[src/rtl/instr_fetch_unit_pkg.sv]
// Shared fetch-unit definitions: boot PC, instruction width, FSM encodings, queue entry layout.
package instr_fetch_unit_pkg;
  localparam logic [31:0] RESET_PC_DEF = 32'd4096;
  localparam int          INSTR_W      = 32;

  localparam logic [0:0] S_FETCH = 1'b0;
  localparam logic [0:0] S_FLUSH = 1'b1;

  typedef struct packed {
    logic [31:0]        pc;
    logic [INSTR_W-1:0] instr;
  } ifq_entry_t;
endpackage

[src/rtl/instr_fetch_unit_fetch_queue.sv]
// Small show-ahead FIFO with async reset and a synchronous clear that wins over push/pop.
module fetch_queue #(
  parameter int DEPTH = 2,
  parameter int W     = 64,
  parameter int CNT_W = 2
) (
  input  logic             clk,
  input  logic             rst_i,
  input  logic             clr_i,
  input  logic             push_i,
  input  logic [W-1:0]     din_i,
  input  logic             pop_i,
  output logic [W-1:0]     dout_o,
  output logic             full_o,
  output logic             empty_o,
  output logic [CNT_W-1:0] count_o
);
  localparam int PW = (DEPTH > 1) ? $clog2(DEPTH) : 1;

  logic [W-1:0]     mem_q [DEPTH];
  logic [PW-1:0]    rd_ptr_q, wr_ptr_q;
  logic [CNT_W-1:0] count_q;
  logic             do_push, do_pop;

  function automatic logic [PW-1:0] inc(input logic [PW-1:0] p);
    return (p == PW'(DEPTH - 1)) ? '0 : p + PW'(1);
  endfunction

  assign empty_o = (count_q == '0);
  assign full_o  = (count_q == CNT_W'(DEPTH));
  assign count_o = count_q;
  assign dout_o  = mem_q[rd_ptr_q];
  assign do_pop  = pop_i & ~empty_o;
  // A full queue still accepts a push when the head leaves the same cycle.
  assign do_push = push_i & (~full_o | do_pop);

  always_ff @(posedge clk or posedge rst_i) begin
    if (rst_i) begin
      rd_ptr_q <= '0;
      wr_ptr_q <= '0;
      count_q  <= '0;
    end else if (clr_i) begin
      rd_ptr_q <= '0;
      wr_ptr_q <= '0;
      count_q  <= '0;
    end else begin
      if (do_push) wr_ptr_q <= inc(wr_ptr_q);
      if (do_pop)  rd_ptr_q <= inc(rd_ptr_q);
      case ({do_push, do_pop})
        2'b10:   count_q <= count_q + CNT_W'(1);
        2'b01:   count_q <= count_q - CNT_W'(1);
        default: count_q <= count_q;
      endcase
    end
  end

  always_ff @(posedge clk) begin
    if (do_push && !clr_i) mem_q[wr_ptr_q] <= din_i;
  end
endmodule

[src/rtl/instr_fetch_unit.sv]
// Instruction fetch: credit-limited in-order imem reads, PC-tagged fetch queue, redirect flush.
module instr_fetch_unit
  import instr_fetch_unit_pkg::*;
#(
  parameter logic [31:0] RESET_PC = RESET_PC_DEF,
  parameter int          DEPTH    = 2,
  parameter int          CNT_W    = 2
) (
  input  logic               clk,
  input  logic               resetPC,
  input  logic [31:0]        pc_cur,
  output logic [31:0]        pc_next,
  input  logic               redirect_valid,
  input  logic [31:0]        redirect_pc,
  output logic               imem_req_valid,
  output logic [31:0]        imem_req_addr,
  input  logic               imem_req_ready,
  input  logic               imem_resp_valid,
  input  logic [INSTR_W-1:0] imem_resp_data,
  output logic               ifq_valid,
  output logic [INSTR_W-1:0] ifq_instr,
  output logic [31:0]        ifq_pc,
  input  logic               ifq_ready
);
  logic [0:0]       state_q, state_d;
  logic [CNT_W-1:0] outst_q, outst_d, drop_q, drop_d;
  logic [CNT_W-1:0] occ, tag_cnt;
  logic [CNT_W:0]   inflight_sum;
  logic             fire, resp, push, pop;
  logic             q_full, q_empty, tag_full, tag_empty;
  logic [31:0]      tag_head;
  ifq_entry_t       wr_ent, head;

  // Credits: queued words plus reads in flight never exceed the queue depth.
  assign inflight_sum   = {1'b0, occ} + {1'b0, outst_q};
  assign imem_req_valid = ~resetPC & (state_q == S_FETCH) &
                          (inflight_sum < (CNT_W+1)'(DEPTH)) & ~redirect_valid;
  assign imem_req_addr  = pc_cur & ~32'd3;
  assign fire = imem_req_valid & imem_req_ready;
  assign resp = imem_resp_valid;
  assign push = resp & (drop_q == '0) & ~redirect_valid;
  assign pop  = ifq_valid & ifq_ready;

  always_comb begin
    if (resetPC)             pc_next = RESET_PC;
    else if (redirect_valid) pc_next = redirect_pc & ~32'd3;
    else if (fire)           pc_next = pc_cur + 32'd4;
    else                     pc_next = pc_cur;
  end

  always_comb begin
    outst_d = outst_q;
    case ({fire, resp})
      2'b10:   outst_d = outst_q + CNT_W'(1);
      2'b01:   outst_d = outst_q - CNT_W'(1);
      default: outst_d = outst_q;
    endcase
    // Everything still in flight after a redirect belongs to the old path.
    drop_d = drop_q;
    if (redirect_valid)               drop_d = outst_d;
    else if (resp && drop_q != '0)    drop_d = drop_q - CNT_W'(1);
    state_d = state_q;
    case (state_q)
      S_FETCH: if (redirect_valid && outst_d != '0) state_d = S_FLUSH;
      default: if (drop_d == '0)                    state_d = S_FETCH;
    endcase
  end

  always_ff @(posedge clk or posedge resetPC) begin
    if (resetPC) begin
      state_q <= S_FETCH;
      outst_q <= '0;
      drop_q  <= '0;
    end else begin
      state_q <= state_d;
      outst_q <= outst_d;
      drop_q  <= drop_d;
    end
  end

  // Tags are never cleared: each outstanding read retires its tag when it returns.
  fetch_queue #(.DEPTH(DEPTH), .W(32), .CNT_W(CNT_W)) u_tag_q (
    .clk(clk), .rst_i(resetPC), .clr_i(1'b0),
    .push_i(fire), .din_i(pc_cur), .pop_i(resp), .dout_o(tag_head),
    .full_o(tag_full), .empty_o(tag_empty), .count_o(tag_cnt)
  );

  assign wr_ent = '{pc: tag_head, instr: imem_resp_data};

  fetch_queue #(.DEPTH(DEPTH), .W($bits(ifq_entry_t)), .CNT_W(CNT_W)) u_ifq (
    .clk(clk), .rst_i(resetPC), .clr_i(redirect_valid),
    .push_i(push), .din_i(wr_ent), .pop_i(pop), .dout_o(head),
    .full_o(q_full), .empty_o(q_empty), .count_o(occ)
  );

  assign ifq_valid = ~q_empty;
  assign ifq_pc    = head.pc;
  assign ifq_instr = head.instr;

  a_resp_expected: assert property (@(posedge clk) disable iff (resetPC)
    resp |-> (outst_q != '0) && !tag_empty);
  a_tags_track:    assert property (@(posedge clk) disable iff (resetPC)
    tag_cnt == outst_q);
  a_no_overflow:   assert property (@(posedge clk) disable iff (resetPC)
    !(fire && tag_full) && !(push && q_full && !pop));
endmodule

[config.mk]
export PLATFORM = asap7
export DESIGN_NAME = instr_fetch_unit
export DESIGN_NICKNAME = d
export VERILOG_FILES = /design/src/rtl/instr_fetch_unit_pkg.sv /design/src/rtl/instr_fetch_unit_fetch_queue.sv /design/src/rtl/instr_fetch_unit.sv
export SDC_FILE = /design/constraint.sdc
export NUM_CORES = 1
export LEC_CHECK = 0
export ABC_CLOCK_PERIOD_IN_PS = 240
export BUFFER_PORTS_ARGS = -buffer_cell BUFx3_ASAP7_75t_R
export CORE_MARGIN = 2
export CORE_UTILIZATION = 52
export CORNER = BC
export CTS_BUF_LIST = BUFx4_ASAP7_75t_R
export DETAILED_ROUTE_END_ITERATION = 6
export GPL_TIMING_DRIVEN = 0
export PLACE_DENSITY_LB_ADDON = 0.2
export SYNTH_ARGS = -nofsm -noshare
export SYNTH_HDL_FRONTEND = slang
export SYNTH_SLANG_ARGS = --single-unit
export TNS_END_PERCENT = 30
[constraint.sdc]
# times in ps, capacitances in fF
create_clock -name clk -period 240 [get_ports clk]
set_input_delay 48 -clock clk [delete_from_list [all_inputs] [get_ports clk]]
set_output_delay 48 -clock clk [all_outputs]
set_load 5 [all_outputs]
[asap7_excerpts/config.mk]
# Some lines of asap7/config.mk
# The design's config.mk overrides what is set with ?=.
export DONT_USE_CELLS          = *x1p*_ASAP7* *xp*_ASAP7*
export DONT_USE_CELLS          += SDF* ICG*
export IO_PLACER_H             ?= M4
export IO_PLACER_V             ?= M5
export PLACE_DENSITY ?= 0.60
export MIN_ROUTING_LAYER       ?= M2
export MIN_CLK_ROUTING_LAYER   ?= M4
export MAX_ROUTING_LAYER       ?= M7
[asap7_excerpts/tech.lef]
# Some lines of asap7/lef/asap7_tech_1x_201209.lef
LAYER M2
  TYPE ROUTING ;
  DIRECTION HORIZONTAL ;
  WIDTH 0.018 ;
  PITCH 0.045 0.036 ;
END M2
LAYER M3
  TYPE ROUTING ;
  DIRECTION VERTICAL ;
  PITCH 0.036 ;
  WIDTH 0.018 ;
END M3
LAYER M4
  TYPE ROUTING ;
  DIRECTION HORIZONTAL ;
  PITCH 0.048 ;
  WIDTH 0.024 ;
END M4
LAYER M5
  TYPE ROUTING ;
  DIRECTION VERTICAL ;
  PITCH 0.048 ;
  WIDTH 0.024 ;
END M5
LAYER M6
  TYPE ROUTING ;
  DIRECTION HORIZONTAL ;
  PITCH 0.064 ;
  WIDTH 0.032 ;
END M6
LAYER M7
  TYPE ROUTING ;
  DIRECTION VERTICAL ;
  PITCH 0.064 ;
  WIDTH 0.032 ;
  TYPE ROUTING ;
  DIRECTION VERTICAL ;
END M7
# Some lines of asap7/lef/asap7sc7p5t_28_R_1x_220121a.lef
SITE asap7sc7p5t
  CLASS CORE ;
  SIZE 0.054 BY 0.270 ;
END asap7sc7p5t
[asap7_excerpts/setRC.tcl]
# Some lines of asap7/setRC.tcl
# Resistance in kohm and capacitance in fF, per um of wire. Final timing uses extracted values instead.
set_layer_rc -layer M2 -resistance 4.62311E-02 -capacitance 1.84542E-01
set_layer_rc -layer M3 -resistance 3.63251E-02 -capacitance 1.53955E-01
set_layer_rc -layer M4 -resistance 2.03083E-02 -capacitance 1.89434E-01
set_layer_rc -layer M5 -resistance 1.93005E-02 -capacitance 1.71593E-01
set_layer_rc -layer M6 -resistance 1.18619E-02 -capacitance 1.76146E-01
set_layer_rc -layer M7 -resistance 1.25311E-02 -capacitance 1.47030E-01
set_wire_rc -signal -resistance 3.23151E-02 -capacitance 1.73323E-01
set_wire_rc -clock -resistance 5.13971E-02 -capacitance 1.44549E-01
[asap7_excerpts/cells.lib]
/* Parts of the Liberty data used for synthesis and timing (excerpt, values as in the source).
   Cells: for some kinds of gate, the type with the most total area after synthesis (run 1). It also
   covers part of the worst setup path after layout (run 1). Some of that path's arcs have their
   delay table, with only the index points near the path's slews and loads. All files have the units
   and conditions of the first. Other cells, attributes and tables are omitted. */
/* asap7/lib/NLDM/asap7sc7p5t_AO_RVT_FF_nldm_211120.lib.gz */
library (asap7sc7p5t_AO_RVT_FF_nldm_211120) {
  delay_model : table_lookup;
  capacitive_load_unit (1,ff);
  leakage_power_unit : "1pW";
  time_unit : "1ps";
  voltage_unit : "1V";
  nom_temperature : 0;
  nom_voltage : 0.77;
  operating_conditions (PVT_0P77V_0C) {
    process : 1;
    temperature : 0;
    voltage : 0.77;
  }
  cell (AO21x1_ASAP7_75t_R) {
    area : 0.08748;
    leakage_power () {
      value : 82.0151;
    }
    pin (Y) {
      direction : output;
      function : "(A1 * A2) + (B)";
    }
    pin (A1) {
      direction : input;
      capacitance : 0.620008;
      rise_capacitance : 0.620008;
      fall_capacitance : 0.611597;
    }
    pin (A2) {
      direction : input;
      capacitance : 0.634173;
      rise_capacitance : 0.634173;
      fall_capacitance : 0.634001;
    }
    pin (B) {
      direction : input;
      capacitance : 0.634463;
      rise_capacitance : 0.626818;
      fall_capacitance : 0.634463;
    }
  }
}
/* asap7/lib/NLDM/asap7sc7p5t_INVBUF_RVT_FF_nldm_220122.lib.gz */
library (asap7sc7p5t_INVBUF_RVT_FF_nldm_211120) {
  lu_table_template (delay_template_7x7_x1) {
    variable_1 : input_net_transition;
    variable_2 : total_output_net_capacitance;
  }
  cell (BUFx2_ASAP7_75t_R) {
    area : 0.0729;
    pin (Y) {
      direction : output;
      function : "A";
      timing () {
        related_pin : "A";
        timing_sense : positive_unate;
        timing_type : combinational;
        cell_rise (delay_template_7x7_x1) {
          index_1 ("5, 10, 20");
          index_2 ("2.88, 5.76, 11.52");
          values ( \
            "15.1458, 19.2469, 27.0069", \
            "16.6819, 20.7855, 28.5441", \
            "19.4002, 23.4934, 31.2509" \
          );
        }
      }
    }
    pin (A) {
      direction : input;
      capacitance : 0.577042;
      rise_capacitance : 0.577042;
      fall_capacitance : 0.576706;
    }
  }
  cell (BUFx3_ASAP7_75t_R) {
    area : 0.08748;
    pin (Y) {
      direction : output;
      function : "A";
      timing () {
        related_pin : "A";
        timing_sense : positive_unate;
        timing_type : combinational;
        cell_rise (delay_template_7x7_x1) {
          index_1 ("5, 10");
          index_2 ("1.44, 2.88, 5.76");
          values ( \
            "11.5991, 13.2707, 16.1685", \
            "13.1278, 14.7776, 17.6644" \
          );
        }
      }
    }
    pin (A) {
      direction : input;
      capacitance : 0.693513;
      rise_capacitance : 0.693366;
      fall_capacitance : 0.693513;
    }
  }
}
/* asap7/lib/NLDM/asap7sc7p5t_OA_RVT_FF_nldm_211120.lib.gz */
library (asap7sc7p5t_OA_RVT_FF_nldm_211120) {
  lu_table_template (delay_template_7x7_x1) {
    variable_1 : input_net_transition;
    variable_2 : total_output_net_capacitance;
  }
  cell (OA21x2_ASAP7_75t_R) {
    area : 0.10206;
    leakage_power () {
      value : 118.393;
    }
    pin (Y) {
      direction : output;
      function : "(A1 * B) + (A2 * B)";
      timing () {
        related_pin : "A2";
        timing_sense : positive_unate;
        timing_type : combinational;
        cell_rise (delay_template_7x7_x1) {
          index_1 ("5, 10");
          index_2 ("1.44, 2.88");
          values ( \
            "15.2143, 17.7537", \
            "16.5926, 19.1316" \
          );
        }
      }
    }
    pin (A1) {
      direction : input;
      capacitance : 0.618357;
      rise_capacitance : 0.61012;
      fall_capacitance : 0.618357;
    }
    pin (A2) {
      direction : input;
      capacitance : 0.64849;
      rise_capacitance : 0.64849;
      fall_capacitance : 0.648421;
    }
    pin (B) {
      direction : input;
      capacitance : 0.636321;
      rise_capacitance : 0.636321;
      fall_capacitance : 0.629252;
    }
  }
}
/* asap7/lib/NLDM/asap7sc7p5t_SIMPLE_RVT_FF_nldm_211120.lib.gz */
library (asap7sc7p5t_SIMPLE_RVT_FF_nldm_250407) {
  lu_table_template (delay_template_7x7) {
    variable_1 : input_net_transition;
    variable_2 : total_output_net_capacitance;
  }
  cell (AND3x4_ASAP7_75t_R) {
    area : 0.20412;
    pin (Y) {
      direction : output;
      function : "(A * B * C)";
      timing () {
        related_pin : "C";
        timing_sense : positive_unate;
        timing_type : combinational;
        cell_rise (delay_template_7x7) {
          index_1 ("5, 10, 20");
          index_2 ("2.88, 5.76");
          values ( \
            "20.7938, 23.747", \
            "21.6579, 24.6117", \
            "23.0752, 26.0258" \
          );
        }
      }
    }
    pin (A) {
      direction : input;
      capacitance : 1.08526;
      rise_capacitance : 1.08323;
      fall_capacitance : 1.08526;
    }
    pin (B) {
      direction : input;
      capacitance : 1.04071;
      rise_capacitance : 1.04071;
      fall_capacitance : 1.00843;
    }
    pin (C) {
      direction : input;
      capacitance : 1.07619;
      rise_capacitance : 1.07619;
      fall_capacitance : 1.0428;
    }
  }
  cell (AND4x2_ASAP7_75t_R) {
    area : 0.11664;
    pin (Y) {
      direction : output;
      function : "(A * B * C * D)";
      timing () {
        related_pin : "D";
        timing_sense : positive_unate;
        timing_type : combinational;
        cell_rise (delay_template_7x7) {
          index_1 ("10, 20, 40");
          index_2 ("2.88, 5.76");
          values ( \
            "30.1883, 35.5136", \
            "31.232, 36.5554", \
            "32.9151, 38.2894" \
          );
        }
      }
    }
    pin (A) {
      direction : input;
      capacitance : 0.656848;
      rise_capacitance : 0.655768;
      fall_capacitance : 0.656848;
    }
    pin (B) {
      direction : input;
      capacitance : 0.613642;
      rise_capacitance : 0.613642;
      fall_capacitance : 0.602716;
    }
    pin (C) {
      direction : input;
      capacitance : 0.611367;
      rise_capacitance : 0.611367;
      fall_capacitance : 0.600087;
    }
    pin (D) {
      direction : input;
      capacitance : 0.629098;
      rise_capacitance : 0.629098;
      fall_capacitance : 0.616871;
    }
  }
  cell (NAND2x1_ASAP7_75t_R) {
    area : 0.08748;
    cell_leakage_power : 73.0228;
    leakage_power () {
      value : 73.0228;
    }
    pin (Y) {
      direction : output;
      function : "(!A) + (!B)";
    }
    pin (A) {
      direction : input;
      capacitance : 1.07898;
      rise_capacitance : 1.07898;
      fall_capacitance : 1.04531;
    }
    pin (B) {
      direction : input;
      capacitance : 1.08055;
      rise_capacitance : 1.07894;
      fall_capacitance : 1.08055;
    }
  }
  cell (NOR2x1_ASAP7_75t_R) {
    area : 0.08748;
    cell_leakage_power : 45.8729;
    leakage_power () {
      value : 45.8729;
    }
    pin (Y) {
      direction : output;
      function : "(!A * !B)";
    }
    pin (A) {
      direction : input;
      capacitance : 1.08944;
      rise_capacitance : 1.05275;
      fall_capacitance : 1.08944;
    }
    pin (B) {
      direction : input;
      capacitance : 1.10419;
      rise_capacitance : 1.10419;
      fall_capacitance : 1.10223;
    }
  }
  cell (XOR2x2_ASAP7_75t_R) {
    area : 0.16038;
    pin (Y) {
      direction : output;
      function : "(A * !B) + (!A * B)";
      timing () {
        related_pin : "B";
        timing_sense : non_unate;
        timing_type : combinational;
        cell_rise (delay_template_7x7) {
          index_1 ("10, 20, 40");
          index_2 ("1.44, 2.88");
          values ( \
            "25.3921, 28.0178", \
            "28.3523, 30.9757", \
            "32.7811, 35.3928" \
          );
        }
      }
    }
    pin (A) {
      direction : input;
      capacitance : 0.995826;
      rise_capacitance : 0.918719;
      fall_capacitance : 0.995826;
    }
    pin (B) {
      direction : input;
      capacitance : 1.08174;
      rise_capacitance : 1.08174;
      fall_capacitance : 1.0752;
    }
  }
}
/* asap7/lib/NLDM/asap7sc7p5t_SEQ_RVT_FF_nldm_220123.lib */
library (asap7sc7p5t_SEQ_RVT_FF_nldm_220123) {
  lu_table_template (delay_template_7x7) {
    variable_1 : input_net_transition;
    variable_2 : total_output_net_capacitance;
  }
  cell (DFFASRHQNx1_ASAP7_75t_R) {
    area : 0.37908;
    pin (QN) {
      direction : output;
      function : "IQN";
      timing () {
        related_pin : "CLK";
        timing_sense : non_unate;
        timing_type : rising_edge;
        cell_rise (delay_template_7x7) {
          index_1 ("5, 10, 20, 40");
          index_2 ("2.88, 5.76");
          values ( \
            "46.3054, 55.9834", \
            "47.8334, 57.5094", \
            "50.5411, 60.2201", \
            "54.4694, 64.1477" \
          );
        }
      }
    }
    pin (CLK) {
      direction : input;
      capacitance : 0.503152;
      rise_capacitance : 0.503152;
      fall_capacitance : 0.502958;
    }
    pin (D) {
      direction : input;
      capacitance : 0.623429;
      rise_capacitance : 0.623429;
      fall_capacitance : 0.620511;
    }
    pin (RESETN) {
      direction : input;
      capacitance : 0.802909;
      rise_capacitance : 0.802909;
      fall_capacitance : 0.800303;
    }
    pin (SETN) {
      direction : input;
      capacitance : 1.16446;
      rise_capacitance : 1.16211;
      fall_capacitance : 1.16446;
    }
    ff (IQN,IQNN) {
      clear : "!SETN";
      clocked_on : "CLK";
      next_state : "!D";
      preset : "!RESETN";
    }
  }
  cell (DFFHQNx1_ASAP7_75t_R) {
    area : 0.2916;
    leakage_power () {
      value : 150.698;
    }
    pin (QN) {
      direction : output;
      function : "IQN";
    }
    pin (CLK) {
      direction : input;
      capacitance : 0.52201;
      rise_capacitance : 0.517449;
      fall_capacitance : 0.52201;
    }
    pin (D) {
      direction : input;
      capacitance : 0.62135;
      rise_capacitance : 0.62135;
      fall_capacitance : 0.619256;
    }
    ff (IQN,IQNN) {
      clocked_on : "CLK";
      next_state : "!D";
    }
  }
}
## Word-level counts from Yosys, hierarchy flattened

Memories as Yosys holds them, arrays and structs flattened.
Cells that the tools add are included.

| cells by class | value |
|---|---|
| add/subtract/negate cells | 13 |
| order comparisons | 1 |
| equality and inequality tests | 8 |
| mux-type cells | 24 |
| bitwise gates (word level) | 20 |
| reductions and logical operators | 14 |

Operators with widths:

| cell | count |
|---|---|
| 2-to-1 mux 32 bit | 3 |
| adder 32 x 3 -> 32 bit (second input constant) | 1 |
| 2-to-1 mux 1 bit | 15 |
| case mux 2 bit (2 select lines) | 3 |
| AND 1 bit | 11 |
| equality test 2 bit (second input constant) | 5 |
| nonzero test 2 bit | 5 |
| logical NOT 2 bit | 4 |
| subtractor 2 x 1 -> 2 bit (second input constant) | 4 |
| inverter 1 bit | 7 |
| adder 2 x 1 -> 2 bit (second input constant) | 3 |
| equality test 2 x 1 -> 1 bit (second input constant) | 3 |
| 2-to-1 mux 2 bit | 3 |
| adder 1 bit (second input constant) | 4 |
| adder 2 x 2 -> 3 bit | 1 |
| logical AND 1 bit | 3 |
| < comparator 3 x 2 -> 1 bit (second input constant) | 1 |
| nonzero test 3 bit | 1 |
| bitwise OR 1 bit | 2 |
| logical NOT 1 bit | 1 |

| storage, ports and cells | value |
|---|---|
| bits in registers | 13 |
| RAM bits | 192 |
| input bits | 102 |
| output and inout bits | 130 |
| word-level logic and storage cells | 91 |
| memories | 2 |

Memories:

| name | words | bits a word | rd ports | clocked after Yosys merged registers in | write ports | RTL line | source |
|---|---|---|---|---|---|---|---|
| u_ifq.mem_q | 2 | 64 | 1 | 0 | 1 | instr_fetch_unit_fetch_queue.sv:20 | `logic [W-1:0] mem_q [DEPTH];` |
| u_tag_q.mem_q | 2 | 32 | 1 | 0 | 1 | instr_fetch_unit_fetch_queue.sv:20 |  |

## Logic depth before layout (Yosys ltp)

Gate-level depths: netlist (run 1).

| logic depth | value |
|---|---|
| word-level depth | 11 |
| mapped depth | 9 |
| mapped depth without buffers | 5 |

## Modules after synthesis

Synthesis (run 1) repeated with hierarchy kept, for this count alone.

| second synthesis, totals | value |
|---|---|
| cell total of the unflattened synthesis | 1333 |
| area, all modules | 168.895 um^2 |

By module, submodules not included:

| module | instances | cells an instance | area an instance (um^2) | sequential area each (um^2) |
|---|---|---|---|---|
| fetch_queue at u_ifq | 1 | 667 | 91.285 | 38.841 |
| fetch_queue at u_tag_q | 1 | 381 | 47.210 | 20.179 |
| instr_fetch_unit | 1 | 285 | 30.399 | 1.895 |

## Worst setup path before layout (run 1)

OpenSTA, ideal clock, no wires.

| path | value |
|---|---|
| path kind | register -> output |
| from | reg u_ifq.count_q[1] (netlist: u_ifq.count_o[1]) |
| to | out pc_next[27] |
| arrival | 211.4 ps |
| data required time | 192.0 ps |
| path slack | -19.4 ps |
| stages on the path, launching flop included | 9 |
| path buffers | 3 |
| cells stage by stage | DFFASRHQNx1 BUFx6f AND4x1 AND3x4 BUFx6f AND4x1 BUFx3 AND4x1 AO221x1 |

| on the way | value |
|---|---|
| cells in the longest elaborated chain, start to end | 8 |

RTL lines:

| element | RTL line | source |
|---|---|---|
| from (decl) | instr_fetch_unit_fetch_queue.sv:22 | `logic [CNT_W-1:0] count_q;` |
| from (signal assigned) | instr_fetch_unit_fetch_queue.sv:50 | `2'b10: count_q <= count_q + CNT_W'(1);` |
| from (signal assigned) | instr_fetch_unit_fetch_queue.sv:51 | `2'b01: count_q <= count_q - CNT_W'(1);` |
| from (signal assigned) | instr_fetch_unit_fetch_queue.sv:52 | `default: count_q <= count_q;` |
| adder 2 x 2 -> 3 bit | instr_fetch_unit.sv:35 | `assign inflight_sum = {1'b0, occ} + {1'b0, outst_q};` |
| < comparator 3 x 2 -> 1 bit | instr_fetch_unit.sv:37 | `(inflight_sum < (CNT_W+1)'(DEPTH)) & ~redirect_valid;` |
| AND 1 bit | instr_fetch_unit.sv:36 | `assign imem_req_valid = ~resetPC & (state_q == S_FETCH) &` |
| AND 1 bit | instr_fetch_unit.sv:37 |  |
| AND 1 bit | instr_fetch_unit.sv:39 | `assign fire = imem_req_valid & imem_req_ready;` |
| 2-to-1 mux 32 bit | instr_fetch_unit.sv:47 | `else if (fire) pc_next = pc_cur + 32'd4;` |
| 2-to-1 mux 32 bit | instr_fetch_unit.sv:46 | `else if (redirect_valid) pc_next = redirect_pc & ~32'd3;` |
| 2-to-1 mux 32 bit | instr_fetch_unit.sv:45 | `if (resetPC) pc_next = RESET_PC;` |
| to (decl) | instr_fetch_unit.sv:12 | `output logic [31:0] pc_next,` |

Every way passes these cells.

## Worst setup path in the final report (run 1)

| path | value |
|---|---|
| from | reg state_q |
| to | out pc_next[23] |

| on the way | value |
|---|---|
| cells in the longest elaborated chain, start to end | 8 |

RTL lines:

| element | RTL line | source |
|---|---|---|
| from (decl) | instr_fetch_unit.sv:25 | `logic [0:0] state_q, state_d;` |
| from (signal assigned) | instr_fetch_unit.sv:75 | `state_q <= state_d;` |
| inverter 1 bit | n/a |  |
| AND 1 bit (2 in series) | instr_fetch_unit.sv:36 |  |
| AND 1 bit | instr_fetch_unit.sv:37 |  |
| AND 1 bit | instr_fetch_unit.sv:39 |  |
| 2-to-1 mux 32 bit | instr_fetch_unit.sv:47 |  |
| 2-to-1 mux 32 bit | instr_fetch_unit.sv:46 |  |
| 2-to-1 mux 32 bit | instr_fetch_unit.sv:45 |  |

Every way passes these cells.

## The excerpt's cells in the synthesized netlist (run 1)

Instances and area:

| library cell | count | area of all instances (um^2) |
|---|---|---|
| DFFHQNx1 | 192 | 55.987 |
| NOR2x1 | 197 | 17.234 |
| AO21x1 | 173 | 15.134 |
| OA21x2 | 119 | 12.145 |
| NAND2x1 | 109 | 9.535 |
| BUFx2 | 99 | 7.217 |
| DFFASRHQNx1 | 13 | 4.928 |
| XOR2x2 | 15 | 2.406 |
| BUFx3 | 13 | 1.137 |
| AND3x4 | 1 | 0.204 |
| other types (29) | 301 | 26.011 |
| all cells | 1232 | 151.938 |

## Worst setup path after layout (run 1), arc by arc

Loads are pin plus wire capacitance. Wire resistance can move a delay away from a plain table lookup.

| start of the path | value |
|---|---|
| path kind | register -> output |
| launch clock arrival | 66.9 ps |

Arc by arc:

| library cell | pins | edges | input wire delay (ps) | slew at the input (ps) | fanout | load capacitance (fF) | arc delay (ps) | arrival at the output (ps) |
|---|---|---|---|---|---|---|---|---|
| DFFASRHQNx1 | CLK -> QN | rise -> rise | 0.0 | 14.0 | 4 | 3.00 | 49.2 | 116.1 |
| AND4x2 | D -> Y | rise -> rise | 0.1 | 28.4 | 3 | 2.89 | 31.8 | 148.0 |
| AND3x4 | C -> Y | rise -> rise | 0.4 | 16.8 | 4 | 3.68 | 23.3 | 171.7 |
| BUFx2 | A -> Y | rise -> rise | 0.3 | 12.3 | 10 | 9.38 | 25.7 | 197.7 |
| AND5x1 | B -> Y | rise -> rise | 0.4 | 32.4 | 1 | 1.15 | 32.9 | 231.0 |
| XOR2x2 | B -> Y | rise -> rise | 0.1 | 14.8 | 1 | 0.83 | 25.7 | 256.8 |
| OA21x2 | A2 -> Y | rise -> rise | 0.1 | 7.1 | 1 | 0.88 | 14.8 | 271.6 |
| BUFx3 | A -> Y | rise -> rise | 0.1 | 7.6 | 1 | 5.50 | 16.4 | 288.1 |

| at the end point | value |
|---|---|
| arrival | 288.7 ps |
| data required time | 192.0 ps |
| path slack | -96.7 ps |

==> impl_metrics.env, run 1 <==
export IMPL_grt_max_degree=23
export IMPL_final_common_cell="BUFx3"
export IMPL_yosysWarningCount=1
export IMPL_crit_type="reg2out"
export IMPL_ant_nets=0
export IMPL_seqPwrFrac=0.414
export IMPL_gp_congestion=0.552
export IMPL_synthArstFlopShare=0.0634
export IMPL_pwr_share_clk=0.128
export IMPL_ys_seq_area_frac=0.401
export IMPL_wl_mm=3.71
export IMPL_worst_setup_path_end_kind="output pin"
export IMPL_period_share=1.40
export IMPL_grt_setup_unrepaired="true"
export IMPL_switchingPower_mw=2.50
export IMPL_max_freq_ghz=2.97
export IMPL_fin_nets=1681
export IMPL_area_growth_pct=23.9
export IMPL_drive_above_1_share=0.427
export IMPL_ff2ff_path_depth=7
export IMPL_ys_types=39
export IMPL_synthTopCellsByArea="DFFHQNx1 (37%), NOR2x1 (11%), AO21x1 (10%)"
export IMPL_cts_sinks=205
export IMPL_reg2reg_from="u_ifq.count_o[0]"
export IMPL_synth_cell_area_um2=152
export IMPL_cts_root_buffer="BUFx4"
export IMPL_dp_hpwl_mm=2.73
export IMPL_synth_seq_cells=205
export IMPL_htree_levels=2
export IMPL_clock_skew_ps=4.66
export IMPL_worst_hold_startpoint="pc_cur[22]"
export IMPL_holdWs_ps=3.84
export IMPL_core_region_area_um2=285
export IMPL_netSwitchingFraction=0.343
export IMPL_num_vias=11500
export IMPL_final_cell_mix="BUFx3 (235), NOR2x1 (197), DFFHQNx1 (192), AO21x1 (173), BUFx2 (152)"
export IMPL_hold_path_class="in2reg"
export IMPL_cts_buffer_depth=3
export IMPL_cp_required_ps=192
export IMPL_p_int_mw=4.79
export IMPL_slew_headroom=0.758
export IMPL_path_max_fanout=10
export IMPL_powerDensity_nw_per_um2=38700
export IMPL_status="complete, but fails checks"
export IMPL_cts_buffers=35
export IMPL_drtIter0Drc=188
export IMPL_hold_end="u_tag_q.mem_q[1][22]"
export IMPL_final_util=0.661
export IMPL_p_leak_nw=117
export IMPL_num_antenna_cells=0
export IMPL_p_comb_frac=0.458
export IMPL_tightest_slew_ps=77.5
export IMPL_firstDrtPassIters=4
export IMPL_grt_overflow_total=0
export IMPL_startpoint_type="register"
export IMPL_hold_depth=2
export IMPL_clk_pin_slew_worst_paths_ps=14
export IMPL_cp_data_arrival_time_ps=289
export IMPL_drc_errors=0
export IMPL_grt_pass1_vias=10700
export IMPL_place_port_buffers=223
export IMPL_post_drt_via_cell_ratio=6.70
export IMPL_violations="negative setup slack"
export IMPL_start_util=0.534
export IMPL_clock_latency_ps=67
export IMPL_r2r_end="u_ifq.mem_q[1][32]"
export IMPL_die_h_um=21.1
export IMPL_cap_violations=0
export IMPL_postSynthCellCount=1232
export IMPL_final_hold_viol_count=0
export IMPL_die_area_um2=445
export IMPL_grt_pass1_wl_mm=5.65
export IMPL_tritoncts="done"
export IMPL_finalSetupViolations=95
export IMPL_rows=62
export IMPL_fin_tns_setup_ps=-3916
export IMPL_rrSetupSlack_ps=17
export IMPL_synth_flop_cell="DFFHQNx1"
export IMPL_die_x_um=21.1
export IMPL_syn_avg_cell_area_um2=0.123
export IMPL_min_period_ps=337
export IMPL_yosys_area_top_type="DFFHQNx1"
export IMPL_peakVddDrop_mv=14.8
export IMPL_fillers=1576
export IMPL_wl_per_cell_um=2.16
export IMPL_ioPinCount=232
export IMPL_maxSlewViolCount=0
export IMPL_synth_top_area_frac=0.368
export IMPL_track_usage=0.0968
export IMPL_setup_slack_ps=-96.7
flip-flops by register name, summed over array words and instances (netlist names):
| register | cells |
|---|---|
| state_q | 1 |
| u_ifq.wr_ptr_q | 1 |
| drop_q | 2 |
| u_ifq.count_o | 2 |
| u_tag_q.rd_ptr_q | 1 |
| outst_q | 2 |
| u_tag_q.count_o | 2 |
| u_tag_q.mem_q | 64 |
| u_ifq.mem_q | 128 |
| u_tag_q.wr_ptr_q | 1 |
| u_ifq.rd_ptr_q | 1 |
cell usage after synthesis (5+ instances only):
| cell | number |
|---|---|
| XOR2x2 | 15 |
| DFFHQNx1 | 192 |
| BUFx3 | 13 |
| INVx1 | 119 |
| OR2x2 | 8 |
| AND3x1 | 30 |
| OR3x1 | 6 |
| OA21x2 | 119 |
| OA211x2 | 10 |
| DFFASRHQNx1 | 13 |
| AND4x1 | 23 |
| BUFx2 | 99 |
| NAND2x1 | 109 |
| AOI21x1 | 9 |
| NOR2x1 | 197 |
| AO22x1 | 5 |
| XNOR2x2 | 9 |
| AND2x2 | 9 |
| AND5x1 | 10 |
| AO21x1 | 173 |
| AO21x2 | 28 |
| OA31x2 | 5 |
per-stage QoR:
step	setup WS, ps	instances	cell area [µm²]	power (mW)
finish	-96.7	1720	188	7.28
global route	-107	1720	188	7.53
CTS	-106	1714	188	7.28
floorplan	-17.5	1245	153	5.65
global placement	-42.4	1592	176	6.30
detailed placement	-43.0	1592	176	6.33
how the worst max path moves through the flow:
stage,from,endpoint,slack [ps],cells past startpoint
global placement,pc_cur[5],pc_next[22],-42,8
CTS,u_ifq.count_o[1],pc_next[29],-106,9
detailed placement,pc_cur[5],pc_next[22],-43,8
global route,state_q,pc_next[23],-107,7
finish,state_q,pc_next[23],-97,7
floorplan,u_ifq.count_o[1],pc_next[29],-17,8
power groups by stage:
| stage | sequential, mW | clock (mW) | combinational (mW) |
|---|---|---|---|
| after detailed placement | 3.06 | 0 | 3.27 |
| after global placement | 3.05 | 0 | 3.25 |
| after CTS | 3.01 | 0.938 | 3.33 |
| after floorplan | 3.02 | 0 | 2.63 |
| after global routing | 3.05 | 0.983 | 3.49 |
| final | 3.01 | 0.934 | 3.34 |
cells by family after synthesis:
family,count (synthesis),share of synthesized area
AND/OR/NAND/NOR,401,0.238
AO/OA/AOI/OAI,360,0.235
buffers and inverters,239,0.0988
flip-flops,205,0.401
XOR/XNOR,25,0.0265
other,2,0.000576
cell type report:
class | count | area (µm²) | share of cell area
clock inverters | 5 | 0.277 | 0.00147
inverters | 119 | 5.21 | 0.0276
multi-input cells | 786 | 76.3 | 0.405
tie cells | 15 | 0.656 | 0.00348
flip-flops and latches | 205 | 60.9 | 0.324
clock buffers | 49 | 5.00 | 0.0266
well taps | 124 | 3.62 | 0.0192
repair buffers | 298 | 26.0 | 0.138
plain buffers | 119 | 10.3 | 0.0547
repair_timing:
item | in CTS | in global routing
endpoints found under the hold margin | 111 | 3
resized for setup | 51 | 2
pin swaps | 17 | 3
setup buffers | 8 | 4
setup endpoints to repair | 95 | 95
hold buffers | 60 | 3
critical path: stages, from the launching register on:
cell         delay, ps
DFFASRHQNx1         49
AND4x2              32
AND3x4              23
BUFx2               26
AND5x1              33
XOR2x2              26
OA21x2              15
BUFx3               16
routing by layer:
metal	global-route usage	routed length, µm	vias to the layer above
M3	0.184	1700	728
M5	0.0214	108	0
M2	0.216	1410	6001
M7	0	0	-
M4	0.0519	496	125
M6	0	0	0
M1	-	-	4667
No activity file was read; power rests on OpenSTA's default activity.
==> inputs of run 2 (changes only) <==
--- a/config.mk
+++ b/config.mk
@@ -13,6 +13,7 @@
 export CTS_BUF_LIST = BUFx4_ASAP7_75t_R
 export DETAILED_ROUTE_END_ITERATION = 6
 export GPL_TIMING_DRIVEN = 0
+export MAX_ROUTING_LAYER = M5
 export PLACE_DENSITY_LB_ADDON = 0.2
 export SYNTH_ARGS = -nofsm -noshare
 export SYNTH_HDL_FRONTEND = slang
==> run 2 against run 1 <==
Against the previous run: clock skew fell by 0.28 ps; core utilization barely moved; largest power group unchanged; clock power barely moved; non-clock buffer count fell by 1; largest cell class unchanged; worst hold slack got worse by 0.15 ps; total power barely moved; critical path depth did not move; the run still ends with negative setup slack unresolved.
==> impl_metrics.env, run 2 (synthesis gave the netlist of run 1 again) <==
export IMPL_die_x_um=21.1
export IMPL_wl_per_cell_um=2.15
export IMPL_cts_buffers=35
export IMPL_powerDensity_nw_per_um2=38700
export IMPL_rrSetupSlack_ps=16
export IMPL_cap_violations=0
export IMPL_drc_errors=0
export IMPL_pwr_share_clk=0.128
export IMPL_core_region_area_um2=285
export IMPL_p_leak_nw=117
export IMPL_firstDrtPassIters=4
export IMPL_place_port_buffers=223
export IMPL_final_hold_viol_count=0
export IMPL_htree_levels=2
export IMPL_finalSetupViolations=95
export IMPL_wl_mm=3.70
export IMPL_tightest_slew_ps=76.3
export IMPL_seqPwrFrac=0.414
export IMPL_grt_pass1_vias=10700
export IMPL_slew_headroom=0.761
export IMPL_path_max_fanout=10
export IMPL_max_freq_ghz=2.96
export IMPL_cp_data_arrival_time_ps=290
export IMPL_rows=62
export IMPL_post_drt_via_cell_ratio=6.69
export IMPL_grt_pass1_wl_mm=5.63
export IMPL_worst_setup_path_end_kind="output pin"
export IMPL_cts_sinks=205
export IMPL_ff2ff_path_depth=7
export IMPL_hold_depth=2
export IMPL_fin_nets=1680
export IMPL_netSwitchingFraction=0.343
export IMPL_maxSlewViolCount=0
export IMPL_clock_latency_ps=67
export IMPL_grt_max_degree=23
export IMPL_ioPinCount=232
export IMPL_crit_type="reg2out"
export IMPL_dp_hpwl_mm=2.73
export IMPL_startpoint_type="register"
export IMPL_violations="negative setup slack"
export IMPL_clk_pin_slew_worst_paths_ps=14
export IMPL_clock_skew_ps=4.38
export IMPL_min_period_ps=338
export IMPL_switchingPower_mw=2.50
export IMPL_p_comb_frac=0.458
export IMPL_r2r_end="u_ifq.mem_q[1][32]"
export IMPL_largest_reg_flops=128
export IMPL_num_antenna_cells=0
export IMPL_dp_cells=1592
export IMPL_cts_buffer_depth=3
export IMPL_setup_slack_ps=-97.5
export IMPL_num_vias=11500
export IMPL_top_register="u_ifq.mem_q"
export IMPL_ant_nets=0
export IMPL_die_area_um2=445
export IMPL_die_h_um=21.1
export IMPL_hold_end="u_tag_q.mem_q[0][13]"
export IMPL_final_util=0.661
export IMPL_cts_root_buffer="BUFx4"
export IMPL_gp_congestion=0.599
export IMPL_period_share=1.41
export IMPL_peakVddDrop_mv=14.8
export IMPL_grt_overflow_total=0
export IMPL_reg2reg_from="u_ifq.count_o[0]"
export IMPL_grt_setup_unrepaired="true"
export IMPL_hold_path_class="in2reg"
export IMPL_status="complete, but fails checks"
export IMPL_track_usage=0.126
export IMPL_reg_top3="u_ifq.mem_q (128), u_tag_q.mem_q (64)"
export IMPL_area_growth_pct=23.9
export IMPL_final_common_cell="BUFx3"
export IMPL_power_total_mw=7.28
export IMPL_start_util=0.534
export IMPL_final_cell_mix="BUFx3 (235), NOR2x1 (197), DFFHQNx1 (192), AO21x1 (173), BUFx2 (151)"
export IMPL_crit_start="state_q"
export IMPL_final_instance_count_excl_fill=1719
export IMPL_p_int_mw=4.79
export IMPL_drtIter0Drc=198
export IMPL_drive_above_1_share=0.426
export IMPL_tritoncts="done"
export IMPL_worst_hold_startpoint="pc_cur[13]"
export IMPL_cp_required_ps=192
-- run 2: cell types whose count changed in the layout (fill, tap and decap cells not counted) --
cell   delta
BUFx2     -1
-- run 2: worst max-delay path by stage --
stage	end	slack, ps	cells after the start
after floorplan	pc_next[29]	-17	8
after global placement	pc_next[22]	-42	8
after detailed placement	pc_next[22]	-43	8
after CTS	pc_next[29]	-106	9
after global routing	pc_next[23]	-107	7
final	pc_next[23]	-98	7
-- run 2: area by class of cell --
class,count,area (µm²)
well taps,124,3.62
clock buffers,49,5.00
clock inverters,5,0.277
fillers,1576,96.5
tie cells,15,0.656
repair buffers,297,25.9
flip-flops and latches,205,60.9
inverters,119,5.21
plain buffers,119,10.3
multi-input cells,786,76.3
-- run 2: what timing repair did --
item	CTS	global route
endpoints found under the hold margin	112	3
pin swaps	17	3
setup endpoints to repair	95	95
gates resized for setup	51	2
setup buffers	8	4
hold buffers	59	3
-- run 2: critical path: stages, from the launching register on --
cell and delay [ps]:
DFFASRHQNx1 50, AND4x2 32, AND3x4 23, BUFx2 26, AND5x1 33, XOR2x2 26
OA21x2 15, BUFx3 16
-- run 2: power groups by stage --
stage	registers (mW)	logic [mW]	clock network, mW
after floorplan	3.02	2.63	0
after global placement	3.05	3.25	0
after detailed placement	3.06	3.27	0
after CTS	3.01	3.33	0.938
after global routing	3.05	3.49	0.983
final	3.01	3.34	0.934
-- run 2: per-stage QoR --
step | worst slack (ps) | TNS (ps) | hold WS (ps) | cell area [µm²]
floorplan | -17.5 | -281 | 46.9 | 153
global placement | -42.5 | -1142 | 48.8 | 176
detailed placement | -43.1 | -1254 | 49.1 | 176
CTS | -106 | -4128 | 0.146 | 188
global route | -107 | -4737 | 0.0168 | 188
finish | -97.5 | -3894 | 3.69 | 188
-- run 2: metal layers --
metal	vias to the layer above	global-route usage	wire (µm)	share of wire
M4	125	0.0510	488	0.13
M2	5985	0.216	1410	0.38
M6	0	-	0	0
M5	0	0.0233	123	0.033
M1	4664	-	-	-
M3	725	0.183	1680	0.45
M7	-	-	0	0
==> inputs of run 3 (changes only) <==
--- a/config.mk
+++ b/config.mk
@@ -7,6 +7,7 @@
 export LEC_CHECK = 0
 export ABC_CLOCK_PERIOD_IN_PS = 240
 export BUFFER_PORTS_ARGS = -buffer_cell BUFx3_ASAP7_75t_R
+export CORE_ASPECT_RATIO = 1.4
 export CORE_MARGIN = 2
 export CORE_UTILIZATION = 52
 export CORNER = BC
@@ -15,6 +16,7 @@
 export GPL_TIMING_DRIVEN = 0
 export MAX_ROUTING_LAYER = M5
 export PLACE_DENSITY_LB_ADDON = 0.2
+export SKIP_CTS_REPAIR_TIMING = 1
 export SYNTH_ARGS = -nofsm -noshare
 export SYNTH_HDL_FRONTEND = slang
 export SYNTH_SLANG_ARGS = --single-unit
==> run 3 against run 2 <==
Against the previous run: the run still ends with negative setup slack unresolved; combinational power about the same; setup slack got worse by 5.7 ps; fmax decreased by 1.7%; clock skew increased by 0.096 ps; count of clock-buffer cells in the layout increased by 5; critical path depth increased by 1.
==> impl_metrics.env, run 3 (synthesis gave the netlist of run 1 again) <==
export IMPL_status="complete, but fails checks"
export IMPL_violations="negative setup slack"
export IMPL_powerDensity_nw_per_um2=38700
export IMPL_dp_cells=1616
export IMPL_fin_nets=1678
export IMPL_setup_slack_ps=-103
export IMPL_reg_top3="u_ifq.mem_q (128), u_tag_q.mem_q (64)"
export IMPL_rows=74
export IMPL_die_h_um=24.2
export IMPL_gp_congestion=0.600
export IMPL_max_freq_ghz=2.91
export IMPL_pwr_share_clk=0.137
export IMPL_startpoint_type="register"
export IMPL_htree_levels=2
export IMPL_period_share=1.43
export IMPL_drtIter0Drc=158
export IMPL_peakVddDrop_mv=10.3
export IMPL_firstDrtPassIters=4
export IMPL_clock_skew_ps=4.48
export IMPL_final_instance_count_excl_fill=1747
export IMPL_die_area_um2=447
export IMPL_crit_path_max_incr_delay_ps=43
export IMPL_tightest_slew_ps=72.9
export IMPL_grt_setup_unrepaired="true"
export IMPL_num_antenna_cells=0
export IMPL_cts_root_buffer="BUFx4"
export IMPL_ioPinCount=232
export IMPL_cts_buffers=35
export IMPL_dp_hpwl_mm=2.75
export IMPL_worstPathCellList="BUFx6f, AND4x2, AND3x4, BUFx2, AND5x1, XOR2x2, OA21x2, BUFx3"
export IMPL_wl_per_cell_um=2.08
export IMPL_p_leak_nw=117
export IMPL_grt_max_degree=23
export IMPL_largest_reg_flops=128
export IMPL_grt_pass1_vias=10500
export IMPL_p_int_mw=4.82
export IMPL_netSwitchingFraction=0.341
export IMPL_post_drt_via_cell_ratio=6.53
export IMPL_cap_violations=0
export IMPL_num_vias=11400
export IMPL_switchingPower_mw=2.50
export IMPL_top_register="u_ifq.mem_q"
export IMPL_path_max_fanout=10
export IMPL_cp_required_ps=192
export IMPL_tritoncts="done"
export IMPL_final_hold_viol_count=0
export IMPL_clk_pin_slew_worst_paths_ps=14
export IMPL_start_util=0.529
export IMPL_cpMaxStageDelayCell="DFFASRHQNx1"
export IMPL_crit_type="reg2out"
export IMPL_maxSlewViolCount=0
export IMPL_wl_mm=3.63
export IMPL_clock_latency_ps=68
export IMPL_die_x_um=18.4
export IMPL_drive_above_1_share=0.428
export IMPL_core_region_area_um2=287
export IMPL_cts_buffer_depth=3
export IMPL_hold_path_class="in2reg"
export IMPL_seqPwrFrac=0.412
export IMPL_min_period_ps=343
export IMPL_ant_nets=0
export IMPL_worst_setup_path_end_kind="output pin"
export IMPL_power_total_mw=7.32
export IMPL_cp_data_arrival_time_ps=295
export IMPL_finalSetupViolations=95
export IMPL_drc_errors=0
export IMPL_grt_pass1_wl_mm=5.47
export IMPL_track_usage=0.123
export IMPL_area_growth_pct=24.7
export IMPL_place_port_buffers=223
export IMPL_p_comb_frac=0.452
export IMPL_final_common_cell="BUFx3"
export IMPL_slew_headroom=0.772
export IMPL_final_cell_mix="BUFx3 (231), NOR2x1 (197), DFFHQNx1 (192), AO21x1 (173), BUFx2 (151)"
export IMPL_grt_overflow_total=0
export IMPL_cts_sinks=205
==> run 3: cell types whose count changed in the layout (fill, tap and decap cells not counted), sizes merged <==
cell  previous run  this run
BUF            465       468
INV            124       125
==> run 3: routing by layer <==
layer | GRT usage | routed length [µm] | up-vias
M1 | - | - | 4666
M2 | 0.195 | 1320 | 5950
M3 | 0.192 | 1750 | 677
M4 | 0.0501 | 442 | 116
M5 | 0.0230 | 119 | 0
M6 | - | 0 | 0
M7 | - | 0 | -
==> run 3: worst paths after layout <==
path	depth (start not counted)	from	end	slack, ps
setup / recovery	8	u_ifq.count_o[1]	pc_next[23]	-103
hold / removal	2	pc_cur[2]	u_tag_q.mem_q[1][2]	4
setup reg to reg	9	u_ifq.count_o[1]	u_tag_q.mem_q[0][24]	16
hold reg to reg	2	u_tag_q.mem_q[1][22]	u_tag_q.mem_q[1][22]	50
max in group asynchronous	3	resetPC	outst_q[1]	194
min in group asynchronous	3	resetPC	u_ifq.count_o[1]	23
==> run 3: per-stage QoR <==
| stage | setup WS, ps | util | hold slack [ps] | setup TNS [ps] | area, µm² |
|---|---|---|---|---|---|
| 6_report | -103 | 0.660 | 4.39 | -3843 | 189 |
| 5_1_grt | -111 | 0.660 | -0.0908 | -4831 | 189 |
| 3_5_place_dp | -45.0 | 0.615 | 49.1 | -1274 | 177 |
| 2_1_floorplan | -17.5 | - | 46.9 | -281 | 153 |
| 3_3_place_gp | -44.4 | 0.615 | 49.0 | -1120 | 177 |
| 4_1_cts | -114 | 0.636 | -10.3 | -5292 | 182 |
==> run 3: critical path: cells and delay by family (launching register included) <==
kind / cells / cell delay [ps]
flops: 1 / 43
xor+xnor: 1 / 26
buf+inv: 3 / 58
simple gates: 3 / 84
compound gates: 1 / 15
==> run 3: final cells by class <==
cell class | instances | area (µm²)
fillers | 1531 | 97.6
multi-input cells | 786 | 76.3
flip-flops and latches | 205 | 60.9
repair buffers | 294 | 25.7
plain buffers | 120 | 10.4
clock buffers | 54 | 5.51
inverters | 119 | 5.21
well taps | 148 | 4.32
tie cells | 15 | 0.656
clock inverters | 6 | 0.350
==> run 3: power groups by stage <==
| stage | combinational, mW | sequential, mW | clock, mW |
|---|---|---|---|
| 6_report | 3.31 | 3.01 | 1.00 |
| 4_1_cts | 3.28 | 3.02 | 1.01 |
| 3_5_place_dp | 3.26 | 3.06 | 0 |
| 5_1_grt | 3.46 | 3.06 | 1.05 |
| 3_3_place_gp | 3.24 | 3.05 | 0 |
| 2_1_floorplan | 2.63 | 3.02 | 0 |
